## src/rtl/vga_capture.sv

```systemverilog
// rtl/vga_capture.sv - VGA timing recovery and pixel capture with lock tracking
// Recovers x/y from HS/VS edges, locks after one clean frame, emits visible pixels.
module vga_capture #(
  parameter int H_TOTAL   = 1040,
  parameter int V_TOTAL   = 666,
  parameter int H_START   = 64,
  parameter int V_START   = 22,
  parameter int H_VISIBLE = 800,
  parameter int V_VISIBLE = 600
) (
  input  logic        clk,
  input  logic        rst,
  input  logic        pix_en,
  input  logic        HS,
  input  logic        VS,
  input  logic [11:0] colour_in,
  output logic [10:0] x,
  output logic [9:0]  y,
  output logic [11:0] colour_out,
  output logic        pix_valid,
  output logic        frame_start,
  output logic        locked,
  output logic        err
);

  typedef enum logic [1:0] {SEARCH, CHECK, LOCKED} state_t;

  localparam logic [11:0] LP_H_LO   = 12'(H_START);
  localparam logic [11:0] LP_H_HI   = 12'(H_START + H_VISIBLE);
  localparam logic [10:0] LP_V_LO   = 11'(V_START);
  localparam logic [10:0] LP_V_HI   = 11'(V_START + V_VISIBLE);
  localparam logic [10:0] LP_H_LAST = 11'(H_TOTAL - 1);
  localparam logic [9:0]  LP_V_LAST = 10'(V_TOTAL - 1);
  localparam logic [10:0] LP_H_OFF  = 11'(H_START);
  localparam logic [9:0]  LP_V_OFF  = 10'(V_START);

  state_t      r_state, w_state_nxt;
  logic        r_hs_prev, r_vs_prev, r_pending, r_bad, w_bad_nxt;
  logic [10:0] r_hcnt, w_hcnt_nxt;
  logic [9:0]  r_vcnt, w_vcnt_nxt;
  logic        w_hs_rise, w_vs_rise, w_marker, w_line_err, w_frame_err, w_err_nxt;
  logic        w_h_in, w_v_in, w_visible;
  logic [10:0] w_x;
  logic [9:0]  w_y;
  logic [10:0] r_x;
  logic [9:0]  r_y;
  logic [11:0] r_colour;
  logic        r_pix_valid, r_frame_start, r_err;

  assign w_hs_rise   = pix_en & ~r_hs_prev & HS;
  assign w_vs_rise   = pix_en & ~r_vs_prev & VS;
  // A VS rise coincident with an HS rise is consumed immediately as the marker
  assign w_marker    = w_hs_rise & (r_pending | w_vs_rise);
  assign w_line_err  = w_hs_rise & (r_hcnt != LP_H_LAST);
  assign w_frame_err = w_marker & (r_vcnt != LP_V_LAST);

  always_comb begin
    w_hcnt_nxt = r_hcnt;
    if (w_hs_rise)
      w_hcnt_nxt = '0;
    else if (pix_en && r_hcnt != 11'h7FF)
      w_hcnt_nxt = r_hcnt + 11'd1;
  end

  always_comb begin
    w_vcnt_nxt = r_vcnt;
    if (w_marker)
      w_vcnt_nxt = '0;
    else if (w_hs_rise && r_vcnt != 10'h3FF)
      w_vcnt_nxt = r_vcnt + 10'd1;
  end

  always_comb begin
    w_state_nxt = r_state;
    w_bad_nxt   = r_bad;
    w_err_nxt   = 1'b0;
    case (r_state)
      SEARCH: begin
        if (w_marker) begin
          w_state_nxt = CHECK;
          w_bad_nxt   = 1'b0;
        end
      end
      CHECK: begin
        if (w_marker) begin
          if (!r_bad && !w_line_err && !w_frame_err)
            w_state_nxt = LOCKED;
          w_bad_nxt = 1'b0;
        end else if (w_line_err) begin
          w_bad_nxt = 1'b1;
        end
      end
      LOCKED: begin
        if (w_line_err || w_frame_err) begin
          w_state_nxt = SEARCH;
          w_err_nxt   = 1'b1;
        end
      end
      default: w_state_nxt = SEARCH;
    endcase
  end

  // Requiring LOCKED both before and after excludes the pixel that achieves lock
  assign w_h_in    = ({1'b0, w_hcnt_nxt} >= LP_H_LO) && ({1'b0, w_hcnt_nxt} < LP_H_HI);
  assign w_v_in    = ({1'b0, w_vcnt_nxt} >= LP_V_LO) && ({1'b0, w_vcnt_nxt} < LP_V_HI);
  assign w_visible = pix_en && (r_state == LOCKED) && (w_state_nxt == LOCKED) && w_h_in && w_v_in;
  assign w_x       = w_hcnt_nxt - LP_H_OFF;
  assign w_y       = w_vcnt_nxt - LP_V_OFF;

  always_ff @(posedge clk or negedge rst) begin
    if (!rst) begin
      r_state   <= SEARCH;
      r_hs_prev <= 1'b1;
      r_vs_prev <= 1'b1;
      r_pending <= 1'b0;
      r_bad     <= 1'b0;
      r_hcnt    <= '0;
      r_vcnt    <= '0;
    end else begin
      r_state <= w_state_nxt;
      r_bad   <= w_bad_nxt;
      r_hcnt  <= w_hcnt_nxt;
      r_vcnt  <= w_vcnt_nxt;
      if (pix_en) begin
        r_hs_prev <= HS;
        r_vs_prev <= VS;
        r_pending <= w_hs_rise ? 1'b0 : (r_pending | w_vs_rise);
      end
    end
  end

  always_ff @(posedge clk or negedge rst) begin
    if (!rst) begin
      r_pix_valid   <= 1'b0;
      r_frame_start <= 1'b0;
      r_err         <= 1'b0;
      r_x           <= '0;
      r_y           <= '0;
      r_colour      <= '0;
    end else begin
      r_pix_valid   <= w_visible;
      r_frame_start <= w_visible && (w_x == 11'd0) && (w_y == 10'd0);
      r_err         <= w_err_nxt;
      r_x           <= w_visible ? w_x : 11'd0;
      r_y           <= w_visible ? w_y : 10'd0;
      r_colour      <= w_visible ? colour_in : 12'd0;
    end
  end

  assign x           = r_x;
  assign y           = r_y;
  assign colour_out  = r_colour;
  assign pix_valid   = r_pix_valid;
  assign frame_start = r_frame_start;
  assign err         = r_err;
  assign locked      = (r_state == LOCKED);

endmodule

```

## config.mk

```make
export PLATFORM = asap7
export DESIGN_NAME = vga_capture
export DESIGN_NICKNAME = d
export VERILOG_FILES = /design/src/rtl/vga_capture.sv
export SDC_FILE = /design/constraint.sdc
export NUM_CORES = 1
export LEC_CHECK = 0
export BUFFER_PORTS_ARGS = -buffer_cell BUFx2_ASAP7_75t_R
export CAP_MARGIN = 25
export CORE_MARGIN = 1.5
export CORE_UTILIZATION = 58
export CORNER = BC
export CTS_CLUSTER_SIZE = 30
export DETAILED_ROUTE_END_ITERATION = 10
export MAX_ROUTING_LAYER = M5
export PLACE_DENSITY_LB_ADDON = 0.25
export SLEW_MARGIN = 20
export SYNTH_ARGS = -nofsm -noshare
export SYNTH_HDL_FRONTEND = slang
export SYNTH_SLANG_ARGS = --single-unit
```

## constraint.sdc

```tcl
# times in ps, capacitances in fF
create_clock -name clk -period 320 [get_ports clk]
set_input_delay 64 -clock clk [delete_from_list [all_inputs] [get_ports clk]]
set_output_delay 64 -clock clk [all_outputs]
set_load 3 [all_outputs]
```

==> flow_summary.toml, run 1 <==
[global_route]
first_global_vias = 2951
grt.overflow.total = 0
grt_start_max_net_pins = 33
grt_pass1_wl_um = 1390
globalRouteTotalUtil_pct = 9.33

[logic_synthesis]
synth_seq_cells = 62
syn_area_per_cell_um2 = 0.147
synthesis.instances = 323
asyncSetResetFlopFracSynth_pct = 100
mappedNetlistArea_um2 = 47.5
ys_warn_count = 1
ys_top_cells_by_area = "DFFASRHQNx1_ASAP7_75t_R, AND2x2_ASAP7_75t_R, INVx1_ASAP7_75t_R, AND2x4_ASAP7_75t_R, XNOR2x2_ASAP7_75t_R"
synth_largest_area_cell = "DFFASRHQNx1_ASAP7_75t_R"
synth_top_cell_area_share_pct = 49.5
yosysUniqueCellTypes = 35
synth_seq_area_share_pct = 49.5
predominant_post_synthesis_flop_cell = "DFFASRHQNx1_ASAP7_75t_R"

[worst_setup_path]
timing.critical_path.cells = "OR5x1 > OR4x2 > AND2x2 > OR3x2 > INVx1 > OR4x1 > OA211x2 > OA21x2 > BUFx6f > AND2x2"
crit_type = "flop to flop"
crit_buf_inv = 2
critical-path-top-delay-family = "simple AND/OR/NAND/NOR gates"
critical_path.most_common_cell = "AND2x2_ASAP7_75t_R"
cpPeakStageDelay_ps = 51
data_required_time_at_the_worst_endpoint_ps = 353
setup.worst_path.end_class = "flop"
cp_slowest_cell = "DFFASRHQNx1_ASAP7_75t_R"
critical_path.startpoint_type = "flop"
path_max_fanout = 22
critical_path_arrival_ps = 338

[die]
die_area_um2 = 145
ios = 54
fp-row-count = 33
die_width_um = 12.0
die_h_um = 12.0
fp.coreArea_um2 = 80.4
initial_standard_cell_utilization_of_the_core_pct = 59.1

[clock_network]
tritoncts_num_sinks = 62
ctsHtreeMaxLevel = 3
clk-insertion-delay-late_ps = 46
inserted_clock_buffers = 9
clock_tree.root_cell = "BUFx2_ASAP7_75t_R"
cts_post_setup_buffers_inserted = 0
clock_tree.buffer_depth = 2
postCtsHoldBufs = 0
ctsResizeCount = 0
worst_setup_hold_path_clk_slew_ps = 25
tritoncts_clock_tree = "done"

[drt]
post-route-drc-count = 0
viasPerCell = 5.90
ant_nets = 0
vias = 3106
first_pass_iters = 2
detailedRoute.firstIterationViolations = 116
routed_wirelength_um = 815
avgRoutedWirePerCell_um = 1.55

[timing]
timing.final.hold_violations = 0
totalNegativeSetupSlack_ps = 0
timing.max_slew.rel_slack_pct = 66.0
grt_setup_unrepaired = "no"
timing_worst_slew_pin_value_ps = 109
maxClockFrequency_mhz = 3270
final_period_minus_worst_setup_slack_ps = 306
final.period_utilization_pct = 95.5
drv_slew = 0
setup_viol = 0
skew_ps = 4.01

[placed_design]
gp_routability_congestion = 0.570
io_buffer_count = 52
hpwlAfterDp_um = 653

[finish]
insertedDiodeCount = 0
drive_above_1_share_pct = 38.0
final_nets = 472
areaGrowthSynthToFinish_pct = 21.8
leading_cell_types_in_the_layout_fill_and_taps_excluded = "DFFASRHQNx1_ASAP7_75t_R, TIEHIx1_ASAP7_75t_R, BUFx2_ASAP7_75t_R, INVx1_ASAP7_75t_R, AND2x2_ASAP7_75t_R"
utilization_after_layout_pct = 72.0

[run_status]
run_status = "finished clean"

[power]
peakVddDrop_mv = 3.21
power.static_leakage_nw = 30.4
cellPowerDensity_nw_per_um2 = 11600

[run]
max_cap_violations = 0

[worst_hold_path]
class_of_the_tightest_hold_or_removal_check = "input port to flop"
[final cells by class]
type / count / area [µm²]
clock buffers: 12 / 1.24
flip-flops and latches: 62 / 23.5
multi-input cells: 187 / 19.7
tie cells: 63 / 2.76
clock inverters: 4 / 0.335
well taps: 66 / 1.92
inverters: 60 / 2.64
fillers: 420 / 22.5
repair buffers: 72 / 5.72
[state kept, by name, summed over array words and instances (netlist names)]
name         count
r_pending        1
colour_out      12
y               10
r_vcnt          10
pix_valid        1
r_hcnt          11
r_bad            1
r_vs_prev        1
err              1
frame_start      1
r_state          2
x               10
r_hs_prev        1
[per-stage QoR]
step	power, mW	hold slack [ps]	worst slack, ps	cell area, µm²	instances
after detailed placement	0.469	51.1	6.14	56.2	510
after global placement	0.466	51.2	7.72	56.2	510
after CTS	0.672	26.7	18.0	57.8	526
after floorplan	0.424	38.2	16.1	50.1	384
after global routing	0.694	24.5	6.44	57.8	526
final	0.671	27.4	14.4	57.8	526
[Yosys cell counts, types with 7 or more instances]
master and n:
AND2x2_ASAP7_75t_R 35, OR4x1_ASAP7_75t_R 11, AND2x4_ASAP7_75t_R 11, DFFASRHQNx1_ASAP7_75t_R 62, NAND2x1_ASAP7_75t_R 13, NOR2x1_ASAP7_75t_R 16, AND3x1_ASAP7_75t_R 13, INVx1_ASAP7_75t_R 59
OA21x2_ASAP7_75t_R 13, XNOR2x2_ASAP7_75t_R 10, OR5x1_ASAP7_75t_R 7, OR3x1_ASAP7_75t_R 8, AO21x1_ASAP7_75t_R 13
[report_power, final]
group	internal, mW	switching (mW)	total (mW)
Combinational	0.111	0.110	0.220
Sequential	0.219	0.0242	0.243
Clock	0.0943	0.113	0.207
[worst reg2reg max path: cells and delay by family (launching register included)]
family          cells  stage delay, ps
compound gates      2              44
buf+inv             2              32
flops               1              51
simple gates        6             167
[per-layer routing]
layer  track usage, %  vias up  routed length (µm)
M5               2.06        0                  31
M6                  -        0                   0
M1                  -     1238                   -
M7                  -        -                   0
M3               13.5      172                 382
M2               17.1     1665                 322
M4               2.46       31                  78
[worst paths after layout]
kind | start | to | slack [ps] | depth (start not counted)
max | r_hcnt[2] | colour_out[2] | 14 | 10
min | colour_in[6] | colour_out[6] | 27 | 2
max reg2reg | r_hcnt[2] | colour_out[2] | 14 | 10
min reg2reg | r_vs_prev | r_vs_prev | 52 | 2
max in group asynchronous | rst | r_vcnt[4] | 220 | 2
min in group asynchronous | rst | colour_out[8] | 29 | 1
[cells by family after synthesis]
logic type / Yosys count / share of synthesized area (%)
XOR/XNOR: 12 / 4.05
AND/OR/NAND/NOR: 136 / 28.8
other: 2 / 0.184
flip-flops: 62 / 49.5
AO/OA/AOI/OAI: 39 / 8.69
buffers and inverters: 72 / 8.78
Power figures use the tool's default switching activity.
==> run 2, diff against run 1 <==
--- a/config.mk
+++ b/config.mk
@@ -13,7 +13,7 @@
 export CTS_CLUSTER_SIZE = 30
 export DETAILED_ROUTE_END_ITERATION = 10
 export MAX_ROUTING_LAYER = M5
-export PLACE_DENSITY_LB_ADDON = 0.25
+export PLACE_DENSITY = 0.82
 export SLEW_MARGIN = 20
 export SYNTH_ARGS = -nofsm -noshare
 export SYNTH_HDL_FRONTEND = slang
==> constraint.sdc (replaced) <==
# times in ps, capacitances in fF
create_clock -name clk -period 350 [get_ports clk]
set_input_delay 70 -clock clk [delete_from_list [all_inputs] [get_ports clk]]
set_output_delay 70 -clock clk [all_outputs]
set_load 3 [all_outputs]
==> flow_summary.toml, run 2 (synthesis gave the netlist of run 1 again) <==
[run_status]
run_status = "finished clean"

[global_route]
globalRouteTotalUtil_pct = 9.50
grt.overflow.total = 0
first_global_vias = 2871
grt_pass1_wl_um = 1380
grt_start_max_net_pins = 47

[clock_network]
inserted_clock_buffers = 9
cts_post_setup_buffers_inserted = 0
ctsResizeCount = 0
clk-insertion-delay-late_ps = 45
tritoncts_clock_tree = "done"
tritoncts_num_sinks = 62
ctsHtreeMaxLevel = 3
clock_tree.buffer_depth = 2
postCtsHoldBufs = 0
clock_tree.root_cell = "BUFx2_ASAP7_75t_R"
worst_setup_hold_path_clk_slew_ps = 24

[timing]
final_period_minus_worst_setup_slack_ps = 324
drv_slew = 0
maxClockFrequency_mhz = 3090
totalNegativeSetupSlack_ps = 0
skew_ps = 3.80
setup_viol = 0
grt_setup_unrepaired = "no"
timing.max_slew.rel_slack_pct = 53.1
timing.final.hold_violations = 0
timing.final.ws_setup_ps = 26.4
final.period_utilization_pct = 92.5
timing_worst_slew_pin_value_ps = 150

[die]
die_area_um2 = 145
die_width_um = 12.0
die_h_um = 12.0
fp-row-count = 33
initial_standard_cell_utilization_of_the_core_pct = 59.1
ios = 54
fp.coreArea_um2 = 80.4

[placed_design]
io_buffer_count = 52
dpl_worst_slack_ps = 21.5
gp_routability_congestion = 0.556
hpwlAfterDp_um = 663
placed_cells = 496

[worst_setup_path]
crit_buf_inv = 2
cp_slowest_cell = "DFFASRHQNx1_ASAP7_75t_R"
critical_path_arrival_ps = 355
data_required_time_at_the_worst_endpoint_ps = 382
timing.critical_path.cells = "OR5x1 > OR3x4 > OR4x1 > AND2x2 > INVx1 > OR4x1 > OA211x2 > OA21x2 > BUFx6f > AND2x2"
critical-path-top-delay-family = "simple AND/OR/NAND/NOR gates"
critical_path.startpoint_type = "flop"
setup.worst_path.end_class = "flop"
cpPeakStageDelay_ps = 60
path_max_fanout = 32
crit_type = "flop to flop"

[drt]
routed_wirelength_um = 847
ant_nets = 0
viasPerCell = 6.03
avgRoutedWirePerCell_um = 1.66
vias = 3079
post-route-drc-count = 0
detailedRoute.firstIterationViolations = 83
first_pass_iters = 4

[finish]
drive_above_1_share_pct = 36.0
layout.cells.non_filler = 511
insertedDiodeCount = 0
areaGrowthSynthToFinish_pct = 18.9
largest_register_ffs = 12
fill_cells = 416
final_nets = 458
leading_cell_types_in_the_layout_fill_and_taps_excluded = "BUFx2_ASAP7_75t_R, DFFASRHQNx1_ASAP7_75t_R, TIEHIx1_ASAP7_75t_R, INVx1_ASAP7_75t_R, AND2x2_ASAP7_75t_R"

[power]
p_switching_mw = 0.219
pwr-share-comb_pct = 29.9
intPower_mw = 0.383
cellPowerDensity_nw_per_um2 = 10700
share_seq_of_total_power_pct = 38.5
power.static_leakage_nw = 28.8
clock_power_share_pct = 31.6
peakVddDrop_mv = 3.32
sw_frac_of_total_pct = 36.4

[run]
max_cap_violations = 0

[worst_hold_path]
class_of_the_tightest_hold_or_removal_check = "input port to flop"
-- run 2: changes by cell type in the layout (fill, tap and decap cells not counted) --
cell,before,now
BUFx12_ASAP7_75t_R,1,2
BUFx3_ASAP7_75t_R,17,5
BUFx2_ASAP7_75t_R,61,62
INVx5_ASAP7_75t_R,1,0
BUFx6f_ASAP7_75t_R,3,1
INVx3_ASAP7_75t_R,2,1
BUFx8_ASAP7_75t_R,2,1
-- run 2: cell type report --
cell class                 instances  area, µm²  share of cell area (%)
multi-input combinational        187       19.7                    34.9
tie                               63       2.76                    4.88
clock buffer                      13       1.37                    2.43
clock inverter                     2      0.160                   0.284
timing repair buffer              58       4.37                    7.75
tap                               66       1.92                    3.41
inverter                          60       2.64                    4.68
sequential                        62       23.5                    41.6
-- run 2: final timing paths --
path	to	cells past startpoint	start	slack, ps
min reg2reg	r_pending	2	r_pending	54
min in group asynchronous	colour_out[9]	1	rst	52
max reg2reg	colour_out[7]	10	r_hcnt[0]	26
max	colour_out[7]	10	r_hcnt[0]	26
max in group asynchronous	x[3]	2	rst	228
min	colour_out[11]	2	colour_in[11]	34
-- run 2: through the flow --
| stage | util (%) | instance area [µm²] | hold WS (ps) | total power [mW] |
|---|---|---|---|---|
| final | 70.2 | 56.4 | 34.1 | 0.603 |
| after detailed placement | 68.3 | 54.9 | 52.8 | 0.417 |
| after CTS | 70.2 | 56.4 | 33.0 | 0.603 |
| after global routing | 70.2 | 56.4 | 29.7 | 0.623 |
| after floorplan | - | 50.1 | 44.2 | 0.388 |
| after global placement | 68.3 | 54.9 | 51.7 | 0.414 |
-- run 2: power groups by stage --
stage	Clock, mW	Sequential (mW)	Combinational (mW)
detailed placement	0	0.237	0.180
global placement	0	0.236	0.178
finish	0.190	0.232	0.180
global route	0.201	0.234	0.188
CTS	0.191	0.231	0.180
floorplan	0	0.233	0.156
-- run 2: routing by layer --
metal	global-route usage, %	part of all wire [%]	vias up	wire length [µm]
M7	-	0	-	0
M4	1.97	9.8	33	83
M1	-	-	1209	-
M2	16.8	38	1658	324
M5	2.84	3.8	0	32
M3	14.1	48	179	406
M6	-	0	0	0
==> run 3, diff against run 2 <==
--- a/config.mk
+++ b/config.mk
@@ -13,7 +13,7 @@
 export CTS_CLUSTER_SIZE = 30
 export DETAILED_ROUTE_END_ITERATION = 10
 export MAX_ROUTING_LAYER = M5
-export PLACE_DENSITY = 0.82
+export PLACE_DENSITY = 0.81
 export SLEW_MARGIN = 20
 export SYNTH_ARGS = -nofsm -noshare
 export SYNTH_HDL_FRONTEND = slang
==> flow_summary.toml, run 3 (synthesis gave the netlist of run 1 again) <==
[finish]
final_nets = 458
drive_above_1_share_pct = 36.1
largest_register_ffs = 12
insertedDiodeCount = 0
areaGrowthSynthToFinish_pct = 18.9
utilization_after_layout_pct = 70.2
leading_cell_types_in_the_layout_fill_and_taps_excluded = "BUFx2_ASAP7_75t_R, DFFASRHQNx1_ASAP7_75t_R, TIEHIx1_ASAP7_75t_R, INVx1_ASAP7_75t_R, AND2x2_ASAP7_75t_R"

[worst_setup_path]
critical_path_arrival_ps = 356
timing.rr.end = "colour_out[6]"
crit_type = "flop to flop"
critical_path.startpoint_type = "flop"
data_required_time_at_the_worst_endpoint_ps = 381
rr_startpoint = "r_hcnt[0]"
path_max_fanout = 32
setup.worst_path.end_class = "flop"
reg2reg_slack_ps = 25
reg2regPathDepth = 10

[power]
peakVddDrop_mv = 3.16
cellPowerDensity_nw_per_um2 = 10600
power.static_leakage_nw = 28.8

[clock_network]
tritoncts_num_sinks = 62
worst_setup_hold_path_clk_slew_ps = 26
ctsHtreeMaxLevel = 3
tritoncts_clock_tree = "done"
clk-insertion-delay-late_ps = 45
clock_tree.root_cell = "BUFx2_ASAP7_75t_R"
clock_tree.buffer_depth = 2
cts_post_setup_buffers_inserted = 0
ctsResizeCount = 0
postCtsHoldBufs = 0
inserted_clock_buffers = 9

[timing]
drv_slew = 0
totalNegativeSetupSlack_ps = 0
skew_ps = 4.87
timing.max_slew.rel_slack_pct = 56.3
grt_setup_unrepaired = "no"
final_period_minus_worst_setup_slack_ps = 325
maxClockFrequency_mhz = 3080
timing_worst_slew_pin_value_ps = 140
final.period_utilization_pct = 92.8
setup_viol = 0
timing.final.hold_violations = 0
worst_hold_slack_ps = 33.9

[drt]
avgRoutedWirePerCell_um = 1.58
detailedRoute.firstIterationViolations = 76
vias = 3104
ant_nets = 0
routed_wirelength_um = 810
viasPerCell = 6.06
post-route-drc-count = 0
first_pass_iters = 4

[global_route]
globalRouteTotalUtil_pct = 9.05
grt.overflow.total = 0
first_global_vias = 2848
grt_pass1_wl_um = 1330
grt_start_max_net_pins = 44

[run_status]
run_status = "finished clean"

[worst_hold_path]
class_of_the_tightest_hold_or_removal_check = "input port to flop"
worstHoldStart = "colour_in[3]"
hold_depth = 2
min_to = "colour_out[3]"

[die]
ios = 54
fp.coreArea_um2 = 80.4
initial_standard_cell_utilization_of_the_core_pct = 59.1
fp-row-count = 33
die_area_um2 = 145
die_width_um = 12.0
die_h_um = 12.0

[placed_design]
hpwlAfterDp_um = 645
io_buffer_count = 52
gp_routability_congestion = 0.569

[run]
max_cap_violations = 0
## run 3: cell types whose count changed in the layout (fill, tap and decap cells not counted)
cell,change
INVx3_ASAP7_75t_R,+1
INVx5_ASAP7_75t_R,+1
BUFx8_ASAP7_75t_R,-1
## run 3: layout make-up
| type | instances | area [µm²] |
|---|---|---|
| tie | 63 | 2.76 |
| clock inverter | 4 | 0.335 |
| sequential | 62 | 23.5 |
| timing repair buffer | 58 | 4.37 |
| inverter | 60 | 2.64 |
| fill | 421 | 23.9 |
| multi-input combinational | 187 | 19.7 |
| tap | 66 | 1.92 |
| clock buffer | 12 | 1.20 |
## run 3: metal layers
metal | global-route usage (%) | routed length [µm] | up-vias | part of all wire, %
M7 | - | 0 | - | 0
M6 | - | 0 | 0 | 0
M5 | 2.64 | 31 | 0 | 3.8
M4 | 2.05 | 85 | 27 | 10
M3 | 13.6 | 385 | 185 | 48
M2 | 15.7 | 308 | 1682 | 38
M1 | - | - | 1210 | -
## run 3: worst max-delay path: stages (launching register included)
cell and delay [ps]:
DFFASRHQNx1_ASAP7_75t_R 59, OR5x1_ASAP7_75t_R 49, OR3x4_ASAP7_75t_R 40, OR4x1_ASAP7_75t_R 27, AND2x2_ASAP7_75t_R 18, INVx1_ASAP7_75t_R 13, OR4x1_ASAP7_75t_R 14, OA211x2_ASAP7_75t_R 23
OA21x2_ASAP7_75t_R 18, BUFx6f_ASAP7_75t_R 22, AND2x2_ASAP7_75t_R 20
## run 3: how the worst max path moves through the flow
stage,startpoint,endpoint,slack (ps)
2_1_floorplan,pix_en,y[8],40
3_3_place_gp,pix_en,colour_out[10],23
3_5_place_dp,pix_en,colour_out[6],21
4_1_cts,r_hcnt[0],colour_out[6],28
5_1_grt,r_hcnt[0],x[1],18
6_report,r_hcnt[0],colour_out[6],25
## run 3: report_power, final
group | switching (mW) | internal (mW) | total [mW]
Sequential | 0.0308 | 0.200 | 0.231
Combinational | 0.0881 | 0.0908 | 0.179
Clock | 0.104 | 0.0835 | 0.187
## run 3: stage by stage
| step | setup slack, ps | instances | cell area, µm² | power [mW] |
|---|---|---|---|---|
| 3_5_place_dp | 20.7 | 496 | 54.9 | 0.415 |
| 2_1_floorplan | 40.1 | 384 | 50.1 | 0.388 |
| 4_1_cts | 28.1 | 512 | 56.4 | 0.598 |
| 6_report | 25.0 | 512 | 56.4 | 0.597 |
| 3_3_place_gp | 23.2 | 496 | 54.9 | 0.414 |
| 5_1_grt | 18.2 | 512 | 56.4 | 0.617 |
